File: src/rtl/dmem_arb_pkg.sv
// Shared types and default widths for the data-memory arbiter,
// DataMemo and the MEM stage.
package dmem_arb_pkg;

   localparam int ADDR_W_DEF = 6;
   localparam int DATA_W_DEF = 32;

   typedef enum logic [1:0] {
      ST_CPU   = 2'd0,
      ST_FORCE = 2'd1,
      ST_LOCK  = 2'd2
   } arb_state_e;

endpackage

File: src/rtl/dmem_arbiter.sv
// Single-port data-memory arbiter: CPU priority, starvation-forced loader
// grants and bounded loader lock bursts.
module dmem_arbiter
   import dmem_arb_pkg::*;
#(
   parameter int ADDR_W       = ADDR_W_DEF,
   parameter int DATA_W       = DATA_W_DEF,
   parameter int STARVE_LIMIT = 4,
   parameter int LOCK_MAX     = 8
) (
   input  logic              clk,
   input  logic              reset,
   input  logic              cpu_memR,
   input  logic              cpu_memW,
   input  logic [ADDR_W-1:0] cpu_addr,
   input  logic [DATA_W-1:0] cpu_wdata,
   output logic [DATA_W-1:0] cpu_rdata,
   output logic              cpu_stall,
   input  logic              ld_valid,
   input  logic              ld_we,
   input  logic [ADDR_W-1:0] ld_addr,
   input  logic [DATA_W-1:0] ld_wdata,
   input  logic              ld_lock,
   output logic              ld_ready,
   output logic              ld_rvalid,
   output logic [DATA_W-1:0] ld_rdata,
   output logic              mem_rd,
   output logic              mem_wr,
   output logic [ADDR_W-1:0] mem_addr,
   output logic [DATA_W-1:0] mem_din,
   input  logic [DATA_W-1:0] mem_dout
);

   localparam int SW = (STARVE_LIMIT > 1) ? $clog2(STARVE_LIMIT) : 1;
   localparam int LW = $clog2(LOCK_MAX + 1);
   localparam logic [SW-1:0] STARVE_TOP = SW'(STARVE_LIMIT - 1);
   localparam logic [LW-1:0] LOCK_TOP   = LW'(LOCK_MAX - 1);

   arb_state_e      state_r, state_nxt_s;
   logic [SW-1:0]   starve_cnt_r, starve_nxt_s;
   logic [LW-1:0]   lock_cnt_r, lock_nxt_s;
   logic            cpu_req_s, grant_ld_s, blocked_s;

   assign cpu_req_s  = cpu_memR | cpu_memW;
   // A handshake is exactly a loader grant, since grant already includes ld_valid.
   assign grant_ld_s = ~reset & ld_valid & ((state_r != ST_CPU) | ~cpu_req_s);
   assign blocked_s  = ~reset & ld_valid & ~grant_ld_s;
   assign ld_ready   = grant_ld_s;
   assign cpu_stall  = cpu_req_s & grant_ld_s;
   assign cpu_rdata  = mem_dout;

   // Memory port mux: loader fields when granted, otherwise the CPU request.
   always_comb begin
      mem_rd   = 1'b0;
      mem_wr   = 1'b0;
      mem_addr = cpu_addr;
      mem_din  = cpu_wdata;
      if (grant_ld_s) begin
         mem_rd   = ~ld_we;
         mem_wr   = ld_we;
         mem_addr = ld_addr;
         mem_din  = ld_wdata;
      end else if (cpu_req_s & ~reset) begin
         mem_rd = cpu_memR & ~cpu_memW;
         mem_wr = cpu_memW;
      end else begin
         mem_rd = 1'b0;
         mem_wr = 1'b0;
      end
   end

   // Next-state, starvation and burst-length logic.
   always_comb begin
      state_nxt_s  = state_r;
      starve_nxt_s = starve_cnt_r;
      lock_nxt_s   = lock_cnt_r;
      case (state_r)
         ST_CPU: begin
            if (grant_ld_s & ld_lock) begin
               state_nxt_s = (LOCK_MAX > 1) ? ST_LOCK : ST_CPU;
               lock_nxt_s  = LW'(1);
            end else if (blocked_s & (starve_cnt_r == STARVE_TOP)) begin
               state_nxt_s = ST_FORCE;
            end else begin
               state_nxt_s = ST_CPU;
            end
         end
         ST_FORCE: begin
            if (grant_ld_s & ld_lock & (LOCK_MAX > 1)) begin
               state_nxt_s = ST_LOCK;
               lock_nxt_s  = LW'(1);
            end else begin
               state_nxt_s = ST_CPU;
            end
         end
         ST_LOCK: begin
            if (grant_ld_s) begin
               lock_nxt_s  = lock_cnt_r + LW'(1);
               state_nxt_s = (~ld_lock | (lock_cnt_r == LOCK_TOP)) ? ST_CPU : ST_LOCK;
            end else begin
               state_nxt_s = ST_LOCK;
            end
         end
         default: begin
            state_nxt_s = ST_CPU;
         end
      endcase

      if (grant_ld_s | ~ld_valid) begin
         starve_nxt_s = {SW{1'b0}};
      end else if ((state_r == ST_CPU) & cpu_req_s & (starve_cnt_r != STARVE_TOP)) begin
         starve_nxt_s = starve_cnt_r + SW'(1);
      end else begin
         starve_nxt_s = starve_cnt_r;
      end
   end

   // State and counter registers.
   always_ff @(posedge clk) begin
      if (reset) begin
         state_r      <= ST_CPU;
         starve_cnt_r <= {SW{1'b0}};
         lock_cnt_r   <= {LW{1'b0}};
      end else begin
         state_r      <= state_nxt_s;
         starve_cnt_r <= starve_nxt_s;
         lock_cnt_r   <= lock_nxt_s;
      end
   end

   // Loader read return: capture on a read handshake, hold data otherwise.
   always_ff @(posedge clk) begin
      if (reset) begin
         ld_rvalid <= 1'b0;
         ld_rdata  <= {DATA_W{1'b0}};
      end else if (grant_ld_s & ~ld_we) begin
         ld_rvalid <= 1'b1;
         ld_rdata  <= mem_dout;
      end else begin
         ld_rvalid <= 1'b0;
      end
   end

endmodule

File: config.mk
export PLATFORM = ihp-sg13g2
export DESIGN_NAME = dmem_arbiter
export DESIGN_NICKNAME = d
export VERILOG_FILES = /design/src/rtl/dmem_arb_pkg.sv /design/src/rtl/dmem_arbiter.sv
export SDC_FILE = /design/constraint.sdc
export NUM_CORES = 1
export LEC_CHECK = 0
export BUFFER_PORTS_ARGS = -buffer_cell sg13g2_buf_2
export CAP_MARGIN = 0
export CORE_MARGIN = 20
export CORE_UTILIZATION = 45
export CTS_CLUSTER_DIAMETER = 60
export CTS_CLUSTER_SIZE = 7
export DETAILED_ROUTE_END_ITERATION = 8
export PLACE_DENSITY = 0.88
export SETUP_SLACK_MARGIN = 0.2
export SLEW_MARGIN = 20
export SYNTH_ARGS = -nofsm -noshare
export SYNTH_HDL_FRONTEND = slang
export SYNTH_SLANG_ARGS = --single-unit
File: constraint.sdc
create_clock -name clk -period 3.27 [get_ports clk]
set_clock_uncertainty 0.2 [all_clocks]
set_input_delay 0 -clock clk [delete_from_list [all_inputs] [get_ports clk]]
set_output_delay 0 -clock clk [all_outputs]
set_load 0.02 [all_outputs]
* After elaboration in Yosys (flattened, before gate mapping)
Index checks and enable logic that the tools add are counted.
Storage, ports and cells: bits of input ports 115, bits in registers 41, output and inout bits 107
Cells by class: add/subtract/negate cells 2, muxes and demuxes 16, bitwise logic cells 22, reductions and logical operators 6, equality and inequality tests 7
Operators by type and width (number):
- $mux W32 | 1
- $and A1 B1 Y1 | 11
- $mux W2 | 4
- $mux W4 | 2
- $pmux W4 S2 | 1
- $not A1 Y1 | 7
- $mux W1 | 6
- $mux W6 | 1
- $pmux W2 S3 | 1
- $add A4 B1 Y4 const B | 1
- $eq A2 B2 Y1 const B | 2
- $eq A4 B3 Y1 const B | 1
- $ne A2 B2 Y1 const B | 2
- $or A1 B1 Y1 | 4
- $reduce_bool A2 Y1 | 2
- $reduce_or A2 Y1 | 2
- $reduce_and A3 Y1 | 1
- $add A2 B1 Y2 const B | 1
- $eq A2 B1 Y1 const B | 1
- $logic_not A2 Y1 | 1
- $ne A2 B1 Y1 const B | 1

* Depth between registers and ports, before layout
Gate-level depths: netlist (run 1).
depth after elaboration 10, gate-level depth with buffers 8, mapped depth without buffers 4

* Worst setup path before layout (run 1)
No wires, ideal clock.
path type register to register, from reg state_r[1], to reg ld_rdata[0], data arrival time 0.902 ns, clock period less this slack 1.224 ns, path buffers 3, stages on the path, launching flop included 8, library setup time 0.122 ns, setup slack 2.046 ns, path through dfrbpq_1 nor2_1 a21oi_2 buf_8 nor2b_2 buf_8 buf_8 mux2_1
Between the ends: word-level cells in the longest chain between the ends 4
Ends and longest elaborated chain:
- start: declaration | RTL line dmem_arbiter.sv:39 | arb_state_e state_r, state_nxt_s;
- start signal: assignment | RTL line dmem_arbiter.sv:125 | state_r <= state_nxt_s;
- $reduce_bool A2 Y1 | RTL line dmem_arbiter.sv:46 | assign grant_ld_s = ~reset & ld_valid & ((state_r != ST_CPU) | ~cpu_req_s);
- $or A1 B1 Y1 | RTL line dmem_arbiter.sv:46
- $and A1 B1 Y1 | RTL line dmem_arbiter.sv:46
- $and A1 B1 Y1 | RTL line dmem_arbiter.sv:136 | end else if (grant_ld_s & ~ld_we) begin
- end signal: assignment | RTL line dmem_arbiter.sv:135 | ld_rdata <= {DATA_W{1'b0}};
- end signal: assignment | RTL line dmem_arbiter.sv:138 | ld_rdata <= mem_dout;
- end: declaration | RTL line dmem_arbiter.sv:26 | output logic [DATA_W-1:0] ld_rdata,
Every way passes these cells. A chain may end at the register's enable or synchronous reset.

* Worst setup path after layout (run 1)
from reg state_r[1], to reg ld_rdata[13]
The elaborated chain is that of the path after synthesis.

==> results of run 1 <==
## power groups by stage
stage / Combinational (uW) / Clock, uW / Sequential, uW
after detailed placement: 196 / 0 / 704
final: 236 / 229 / 696
after floorplan: 95.6 / 0 / 709
after global routing: 248 / 254 / 696
after CTS: 228 / 228 / 696
after global placement: 191 / 0 / 704
## worst max-delay path by stage
stage / from / end / slack (ps) / cells past startpoint
finish: state_r[1]$_SDFF_PP0_ / ld_rdata[13]$_SDFFE_PP0P_ / 1070 / 7
global route: state_r[1]$_SDFF_PP0_ / mem_din[9] / 940 / 8
CTS: reset / mem_din[9] / 1110 / 10
detailed placement: state_r[1]$_SDFF_PP0_ / mem_din[11] / 1360 / 8
global placement: state_r[1]$_SDFF_PP0_ / mem_din[9] / 1480 / 8
floorplan: state_r[1]$_SDFF_PP0_ / ld_rdata[0]$_SDFFE_PP0P_ / 2050 / 7
## cells in the mapped netlist
| library cell | count |
|---|---|
| nor3_1 | 1 |
| buf_1 | 36 |
| buf_4 | 1 |
| nor2b_2 | 1 |
| a21oi_2 | 1 |
| nor2b_1 | 37 |
| tiehi | 1 |
| nand2b_1 | 4 |
| a21oi_1 | 7 |
| o21ai_1 | 4 |
| nand2b_2 | 1 |
| or2_1 | 2 |
| nand2_1 | 4 |
| and2_1 | 1 |
| dfrbpq_1 | 41 |
| inv_1 | 5 |
| nand3_1 | 3 |
| buf_8 | 5 |
| buf_2 | 4 |
| nor4_1 | 1 |
| nor2_1 | 4 |
| a21o_1 | 3 |
| a22oi_1 | 2 |
| mux2_1 | 70 |
| a221oi_1 | 1 |
## per-stage QoR
stage / hold WS, ps / cell area [um2] / setup WS (ps)
global route: 33.38 / 7470 / 936.0
detailed placement: -48.16 / 6452 / 1358
CTS: 30.53 / 7470 / 1110
floorplan: -108.6 / 4754 / 2046
finish: 32.27 / 7470 / 1072
global placement: -49.51 / 6452 / 1481
## cells by family after synthesis
kind of cell / share of synthesized area, %
DFF: 45.00
other: 0.1626
muxes: 28.46
and+or+nand+nor: 11.91
buffers and inverters: 10.24
AOI/OAI and AO/OA: 4.226
## layout make-up
cell class	count	area, um2	area share (%)
sequential	41	2009	26.89
clock buffer	9	130.6	1.749
multi-input combinational	147	1990	26.65
clock inverter	7	38.10	0.5101
inverter	5	27.22	0.3643
tie	41	297.6	3.983
timing repair buffer	290	2977	39.86
## flip-flops by register name, summed over array words and instances, names as in the netlist
signal	cells
ld_rdata	32
ld_rvalid	1
lock_cnt_r	4
starve_cnt_r	2
state_r	2
## metal layers
layer / wire length, um / global-route usage, % / part of all wire, % / vias to the layer above
Metal3: 8270 / 18.87 / 50 / 97
Metal1: - / - / - / 1369
Metal5: 0 / 0 / 0 / -
Metal4: 632 / 0.04795 / 3.8 / 0
Metal2: 7643 / 26.97 / 46 / 1239
## worst max-delay path, cell delays in order, from the launching register on
cell and delay [ps]:
dfrbpq_1 260, nor2_1 120, a21oi_2 130, nor2b_2 240, buf_1 250, buf_1 270
mux2_1 230, dlygate4sd3_1 390
## what timing repair did
item | 4_1_cts | 5_1_grt
hold buffers | 52 | 0
resized for setup | 0 | 0
endpoints found under the hold margin | 73 | 0
==> impl_metrics.csv, run 1 <==
group,metric,value,unit
global_route,track_usage,11.23,%
sta,drv_slew,0,
routing,drtIter0Drc,194,
global_route,grt_pass1_vias,2818,
sta,report.final.setup_viol,0,
cts,cts.path.max_buffers,2,
sta,fin_crit_sh,67.21,%
power,p_sw_share,20.20,%
setup_path,arrival,2110,ps
layout,antenna_cells,0,
power,cellPowerDensity,155.4,nW/um2
setup_path,end_kind,"flop",
die,core_area,9390,um2
power,p_switching,234.6,uW
cts,clk_latency,220,ps
cts,postCtsSetupRepairBufs,0,
die,taps,0,
cts,numCtsBuffers,9,
sta,relSlewSlack,90.29,%
cts,cts-root-buf,"buf_4",
layout,final_common_cell,"buf_2",
sta,drv_fanout,0,
placement,io_buffers,221,
synthesis,yosysTopAreaCellShare,45.00,%
synthesis,yosys.area.top_type,"dfrbpq_1",
power,pwr-share-comb,20.3,%
synthesis,syn_inst,240,
synthesis,yosysSeqAreaShare,45.00,%
sta,tns,0,ps
power,p_int,926.2,uW
setup_path,r2r_cells,7,
power,irDropWorstVdd,1698,uV
cts,clk_pin_slew,50,ps
power,p_clk_share,19.7,%
global_route,gr-total-overflow,0,
synthesis,synth_area,4463,um2
synthesis,ys_ff_latch,41,
routing,drc,0,
layout,layout-drive-gt1-share,43.15,%
routing,drtPass1Iterations,7,
layout,fillers,331,
global_route,grt_pass1_wl,23350,um
min_path,hp-start,"ld_wdata[30]",
global_route,grt_start_max_net_pins,9,
layout,layout_common_cells,"buf_2 (221), mux2_1 (70), dlygate4sd3_1 (52)",
sta,fin_crit,2198,ps
layout,finish.utilization,79.56,%
die,pin_count,222,
die,die_area,19490,um2
setup_path,critical_path.max_fanout,8,
setup_path,worstReg2RegEnd,"ld_rdata[13]$_SDFFE_PP0P_",
cts,cts.sinks,41,
setup_path,cp-start-kind,"flop",
min_path,whs_endpoint,"mem_din[30]",
routing,routed-via-count,2705,
synthesis,ys_types,25,
synthesis,synth_area_per_cell,18.60,um2
min_path,hp-class,"in -> out",
synthesis,synth_area_leaders,"dfrbpq_1 (45%), mux2_1 (28%), nor2b_1 (7.5%), buf_1 (5.9%), buf_8 (2.6%)",
routing,ant_nets,0,
sta,rsz0062_at_grt,"no",
outcome,status,"finished clean",
setup_path,cp_data_required_time,3180,ps
setup_path,worstReg2RegStart,"state_r[1]$_SDFF_PP0_",
power,leakagePower,0.1964,uW
cts,htree_levels,3,
placement,hpwl,12150,um
die,start_util,47.54,%
cts,cts_tree,"built",
sta,hold_violations,0,
die,die_w,139.6,um
min_path,whs_path_depth,3,
power,finalPower,1161,uW
sta,tightest_slew,243.4,ps
run,maxCapViolations,0,
power,p_seq_share,60.0,%
routing,wire_per_inst,30.64,um
die,num_rows,25,
sta,fmax,455.0,MHz
synthesis,yosys_warnings,1,
routing,via_per_inst,5.009,
layout,area_growth,67.36,%
placement,placed_cells,472,
setup_path,crit_type,"reg -> reg",
global_route,antenna_found_initial,0,
placement,routabilityCongestion,0.6665,
setup_path,reg2reg_slack,1070,ps
routing,routed_wl,16550,um
die,dieHeight,139.6,um
layout,num-nets-final,650,
layout,fin_cells,540,
(Power assumes the default switching activity.)
==> run 2, diff against run 1 <==
CORE_UTILIZATION = 42   (was 45)
PLACE_DENSITY = 0.83   (was 0.88)
clock period = 2.2 ns   (was 3.27 ns; I/O delays follow)
==> run 2 against run 1 <==
First-iteration DRC count decreased by 25%. Die area increased by 5.1%. Critical path depth rose by 1. Combinational power grew 45%. Worst hold slack lost 22 ps. Clock power rose by 45%. Largest power group unchanged.
==> impl_metrics.csv, run 2 (same netlist as run 1, synthesis figures left out) <==
group,metric,value,unit
outcome,status,"finished clean",
routing,drtPass1Iterations,4,
layout,fin_cells,532,
sta,hold_violations,0,
placement,hpwl,12260,um
cts,clk_latency,220,ps
setup_path,end_kind,"output port",
sta,fin_crit_sh,84.22,%
die,start_util,44.21,%
layout,layout_common_cells,"buf_2 (225), mux2_1 (70), dlygate4sd3_1 (43)",
power,p_seq_share,60.6,%
global_route,track_usage,9.513,%
routing,routed_wl,15420,um
die,dieHeight,143.1,um
sta,report.final.setup_viol,0,
layout,final_common_cell,"buf_2",
sta,rsz0062_at_grt,"no",
min_path,whs_path_depth,5,
setup_path,cp-start-kind,"flop",
sta,fmax,539.7,MHz
layout,top_register,"ld_rdata",
power,p_switching,334.2,uW
layout,layout-drive-gt1-share,44.55,%
global_route,grt_pass1_vias,2643,
setup_path,reg2reg_slack,470,ps
placement,placed_cells,473,
routing,wire_per_inst,28.98,um
routing,routed-via-count,2559,
setup_path,r2r_cells,6,
routing,drc,0,
cts,numCtsBuffers,9,
global_route,gr-total-overflow,0,
power,pwr-share-comb,20.0,%
global_route,grt_start_max_net_pins,9,
cts,clk_pin_slew,40,ps
layout,area_growth,64.39,%
sta,hold_ws,10.24,ps
power,cellPowerDensity,232.7,nW/um2
setup_path,crit_type,"reg -> out",
cts,cts_tree,"built",
setup_path,arrival,1650,ps
power,leakagePower,0.2402,uW
setup_path,worstReg2RegEnd,"state_r[1]$_SDFF_PP0_",
cts,cts.sinks,41,
cts,htree_levels,3,
power,irDropWorstVdd,1918,uV
die,core_area,10100,um2
layout,largest_register_ffs,32,
sta,fin_crit,1853,ps
setup_path,worstReg2RegStart,"state_r[1]$_SDFF_PP0_",
global_route,antenna_found_initial,0,
layout,num-nets-final,642,
routing,drtIter0Drc,145,
cts,postCtsSetupRepairBufs,0,
power,finalPower,1707,uW
cts,cts.path.max_buffers,2,
min_path,hp-class,"in -> reg",
die,die_w,143.1,um
cts,cts-root-buf,"buf_4",
layout,reg_top3,"ld_rdata x32, lock_cnt_r x4",
die,taps,0,
layout,antenna_cells,0,
sta,relSlewSlack,90.69,%
sta,drv_slew,0,
placement,routabilityCongestion,0.6010,
power,p_sw_share,19.57,%
sta,drv_fanout,0,
routing,via_per_inst,4.810,
run,maxCapViolations,0,
die,die_area,20470,um2
setup_path,cp_data_required_time,2000,ps
die,pin_count,222,
die,num_rows,26,
sta,tns,0,ps
power,p_int,1373,uW
routing,ant_nets,0,
sta,tightest_slew,233.4,ps
placement,io_buffers,221,
power,p_clk_share,19.4,%
global_route,grt_pass1_wl,20640,um
min_path,hp-start,"reset",
setup_path,critical_path.max_fanout,8,
min_path,whs_endpoint,"lock_cnt_r[0]$_SDFFE_PP0P_",
## run 2: stage by stage
step / cell area (um2) / util [%] / setup WS, ps
floorplan: 4754 / - / 976.5
CTS: 7334 / 72.65 / 205.7
global route: 7337 / 72.68 / 237.8
global placement: 6461 / 64.00 / 498.6
finish: 7337 / 72.68 / 347.2
detailed placement: 6461 / 64.00 / 394.2
## run 2: worst max-delay path, stage by stage, from the launching register on
cell and delay [ps]:
dfrbpq_1 250, nor2_1 110, a21oi_2 140, buf_2 160
buf_1 130, buf_2 170, buf_2 180, mux2_1 190
buf_2 100
## run 2: per-layer routing
layer / up-vias / share of wire, % / track usage, % / wire length (um)
Metal2: 1153 / 48 / 23.01 / 7330
Metal3: 62 / 50 / 15.46 / 7650
Metal1: 1344 / - / - / -
Metal5: - / 0 / 0 / 0
Metal4: 0 / 2.8 / 0.5094 / 437
## run 2: power groups by stage
stage,logic [uW],clock network (uW),registers (uW)
6_report,342,331,1030
5_1_grt,360,365,1030
4_1_cts,335,337,1030
3_5_place_dp,291,0,1050
3_3_place_gp,285,0,1050
2_1_floorplan,142,0,1050
## run 2: layout make-up
cell class | count | area [um2]
repair buffers | 282 | 2845
fillers | 425 | 2758
flip-flops and latches | 41 | 2009
multi-input cells | 147 | 1990
tie cells | 41 | 297.6
clock buffers | 9 | 130.6
clock inverters | 7 | 38.10
inverters | 5 | 27.22
## run 2: worst max-delay path by stage
stage / start / end / slack (ps) / depth (start not counted)
after detailed placement: state_r[1]$_SDFF_PP0_ / mem_din[18] / 390 / 8
final: state_r[1]$_SDFF_PP0_ / mem_din[18] / 350 / 8
after CTS: state_r[1]$_SDFF_PP0_ / mem_din[18] / 210 / 8
after global routing: state_r[1]$_SDFF_PP0_ / mem_addr[1] / 240 / 8
after global placement: state_r[1]$_SDFF_PP0_ / mem_addr[1] / 500 / 8
after floorplan: state_r[1]$_SDFF_PP0_ / ld_rdata[0]$_SDFFE_PP0P_ / 980 / 7
## run 2: repair_timing
action | in CTS | in global routing
endpoints found under the setup margin | 8 | 8
hold buffers | 43 | 0
gates resized for setup | 1 | 2
hold endpoints to repair | 73 | 0
==> run 3, diff against run 2 <==
clock period = 1.9 ns   (was 2.2 ns; I/O delays follow)
==> run 3 against run 2 <==
Global-route usage fell by 0.12 points. Sequential cell count did not move. Combinational power rose by 15%. Critical endpoint is now ld_rdata[26]$_SDFFE_PP0P_. Largest power group unchanged. Highest routed layer unchanged.
==> impl_metrics.csv, run 3 (same netlist as run 1, synthesis figures left out) <==
group,metric,value,unit
die,dieHeight,143.1,um
global_route,gr-total-overflow,0,
die,taps,0,
die,pin_count,222,
min_path,hp-class,"in -> out",
setup_path,worstReg2RegEnd,"ld_rdata[26]$_SDFFE_PP0P_",
die,num_rows,26,
cts,cts-root-buf,"buf_4",
setup_path,worstReg2RegStart,"state_r[1]$_SDFF_PP0_",
sta,hold_violations,0,
power,leakagePower,0.2401,uW
cts,clk_pin_slew,50,ps
outcome,status,"finished clean",
global_route,grt_pass1_wl,20350,um
cts,cts.path.max_buffers,2,
setup_path,critPathCapture,"ld_rdata[26]$_SDFFE_PP0P_",
sta,rsz0062_at_grt,"no",
cts,htree_levels,3,
global_route,track_usage,9.392,%
global_route,antenna_found_initial,0,
routing,dr_wl_metal4,228,um
layout,layout_common_cells,"buf_2 (225), mux2_1 (70), dfrbpq_1 (41), tiehi (41), dlygate4sd3_1 (40)",
run,maxCapViolations,0,
die,die_area,20470,um2
routing,metal2_length,7151,um
cts,cts.sinks,41,
placement,hpwl,12240,um
sta,fin_crit_sh,85.97,%
die,core_area,10100,um2
sta,tightest_slew,227.0,ps
layout,largest_register_ffs,32,
power,cellPowerDensity,270.5,nW/um2
routing,drtIter0Drc,117,
cts,cts_tree,"built",
sta,drv_fanout,0,
layout,layout-drive-gt1-share,44.76,%
setup_path,crit_type,"in -> reg",
setup_path,reg2reg_slack,290,ps
routing,drc,0,
placement,routabilityCongestion,0.6078,
routing,via_per_inst,4.785,
setup_path,critical_path.max_fanout,8,
sta,fin_crit,1633,ps
die,start_util,44.21,%
global_route,grt_start_max_net_pins,9,
routing,routed-via-count,2555,
placement,placed_cell_area,6452,um2
cts,clk_latency,220,ps
layout,final_common_cell,"buf_2",
sta,relSlewSlack,90.95,%
cts,numCtsBuffers,9,
layout,reg_top3,"ld_rdata x32, lock_cnt_r x4",
setup_path,r2r_cells,7,
routing,wire_per_inst,28.40,um
setup_path,arrival,1540,ps
layout,top_register,"ld_rdata",
layout,antenna_cells,0,
routing,drtPass1Iterations,4,
sta,drv_slew,0,
sta,fmax,612.2,MHz
setup_path,cp-start-kind,"input pin",
routing,metal3_length,7783,um
global_route,grt_pass1_vias,2553,
layout,area_growth,64.43,%
power,irDropWorstVdd,4622,uV
sta,report.final.setup_viol,0,
sta,tns,0,ps
routing,routed_wl,15160,um
routing,ant_nets,0,
layout,final_cell_area,7339,um2
setup_path,critPathLaunch,"reset",
die,die_w,143.1,um
layout,num-nets-final,644,
setup_path,cp_data_required_time,1810,ps
setup_path,end_kind,"flop",
placement,io_buffers,221,
[run 3: cell types whose count changed in the layout (fill, tap and decap cells not counted)]
cell | previous run | this run
buf_4 | 9 | 11
buf_1 | 14 | 17
dlygate4sd3_1 | 43 | 40
[run 3: how the worst min path moves through the flow]
stage / cells after the start / end / slack, ps / startpoint
after CTS: 3 / mem_addr[0] / 30 / ld_addr[0]
after global routing: 3 / mem_din[9] / 30 / ld_wdata[9]
after floorplan: 1 / cpu_rdata[0] / -110 / mem_dout[0]
after detailed placement: 2 / cpu_rdata[1] / -50 / mem_dout[1]
final: 3 / mem_din[13] / 30 / ld_wdata[13]
after global placement: 2 / cpu_rdata[11] / -50 / mem_dout[11]
[run 3: final cells by class]
class                   count  area (um2)
clock buffers               9       130.6
clock inverters             7       38.10
fillers                   425        2756
inverters                   5       27.22
multi-input cells         147        1990
flip-flops and latches     41        2009
tie cells                  41       297.6
repair buffers            284        2847
[run 3: metrics by stage]
stage / hold slack, ps / utilization (%) / power [uW] / cells / setup slack (ps)
2_1_floorplan: -108.6 / - / 1385 / 280 / 676.5
3_3_place_gp: -49.73 / 63.91 / 1542 / 472 / 304.8
3_5_place_dp: -49.95 / 63.91 / 1549 / 472 / 225.5
4_1_cts: 29.82 / 72.32 / 1982 / 531 / 236.2
5_1_grt: 34.62 / 72.70 / 2050 / 534 / 203.7
6_report: 30.61 / 72.70 / 1985 / 534 / 266.5
[run 3: repair_timing]
action,4_1_cts,5_1_grt
hold endpoints to repair,73,0
setup buffers,3,3
setup endpoints to repair,8,11
gates resized for setup,3,4
hold buffers,40,0
pin swaps,1,0
[run 3: report_power, final]
part | internal [uW] | switching [uW] | total [uW]
logic | 214 | 180 | 395
clock network | 185 | 208 | 394
registers | 1190 | 7.26 | 1200
[run 3: critical path, stage by stage]
cell and delay [ps]:
dlygate4sd3_1 370, buf_2 100, nand2b_2 130, a21oi_2 110, buf_1 100, nor2b_2 180
buf_2 120, buf_1 210, mux2_1 220
[run 3: layer usage]
metal   GRT usage (%)  up-vias  share of wire, %
Metal3          15.89       45                51
Metal4              0        0               1.5
Metal1              -     1352                 -
Metal5              0        -                 0
Metal2          22.41     1158                47
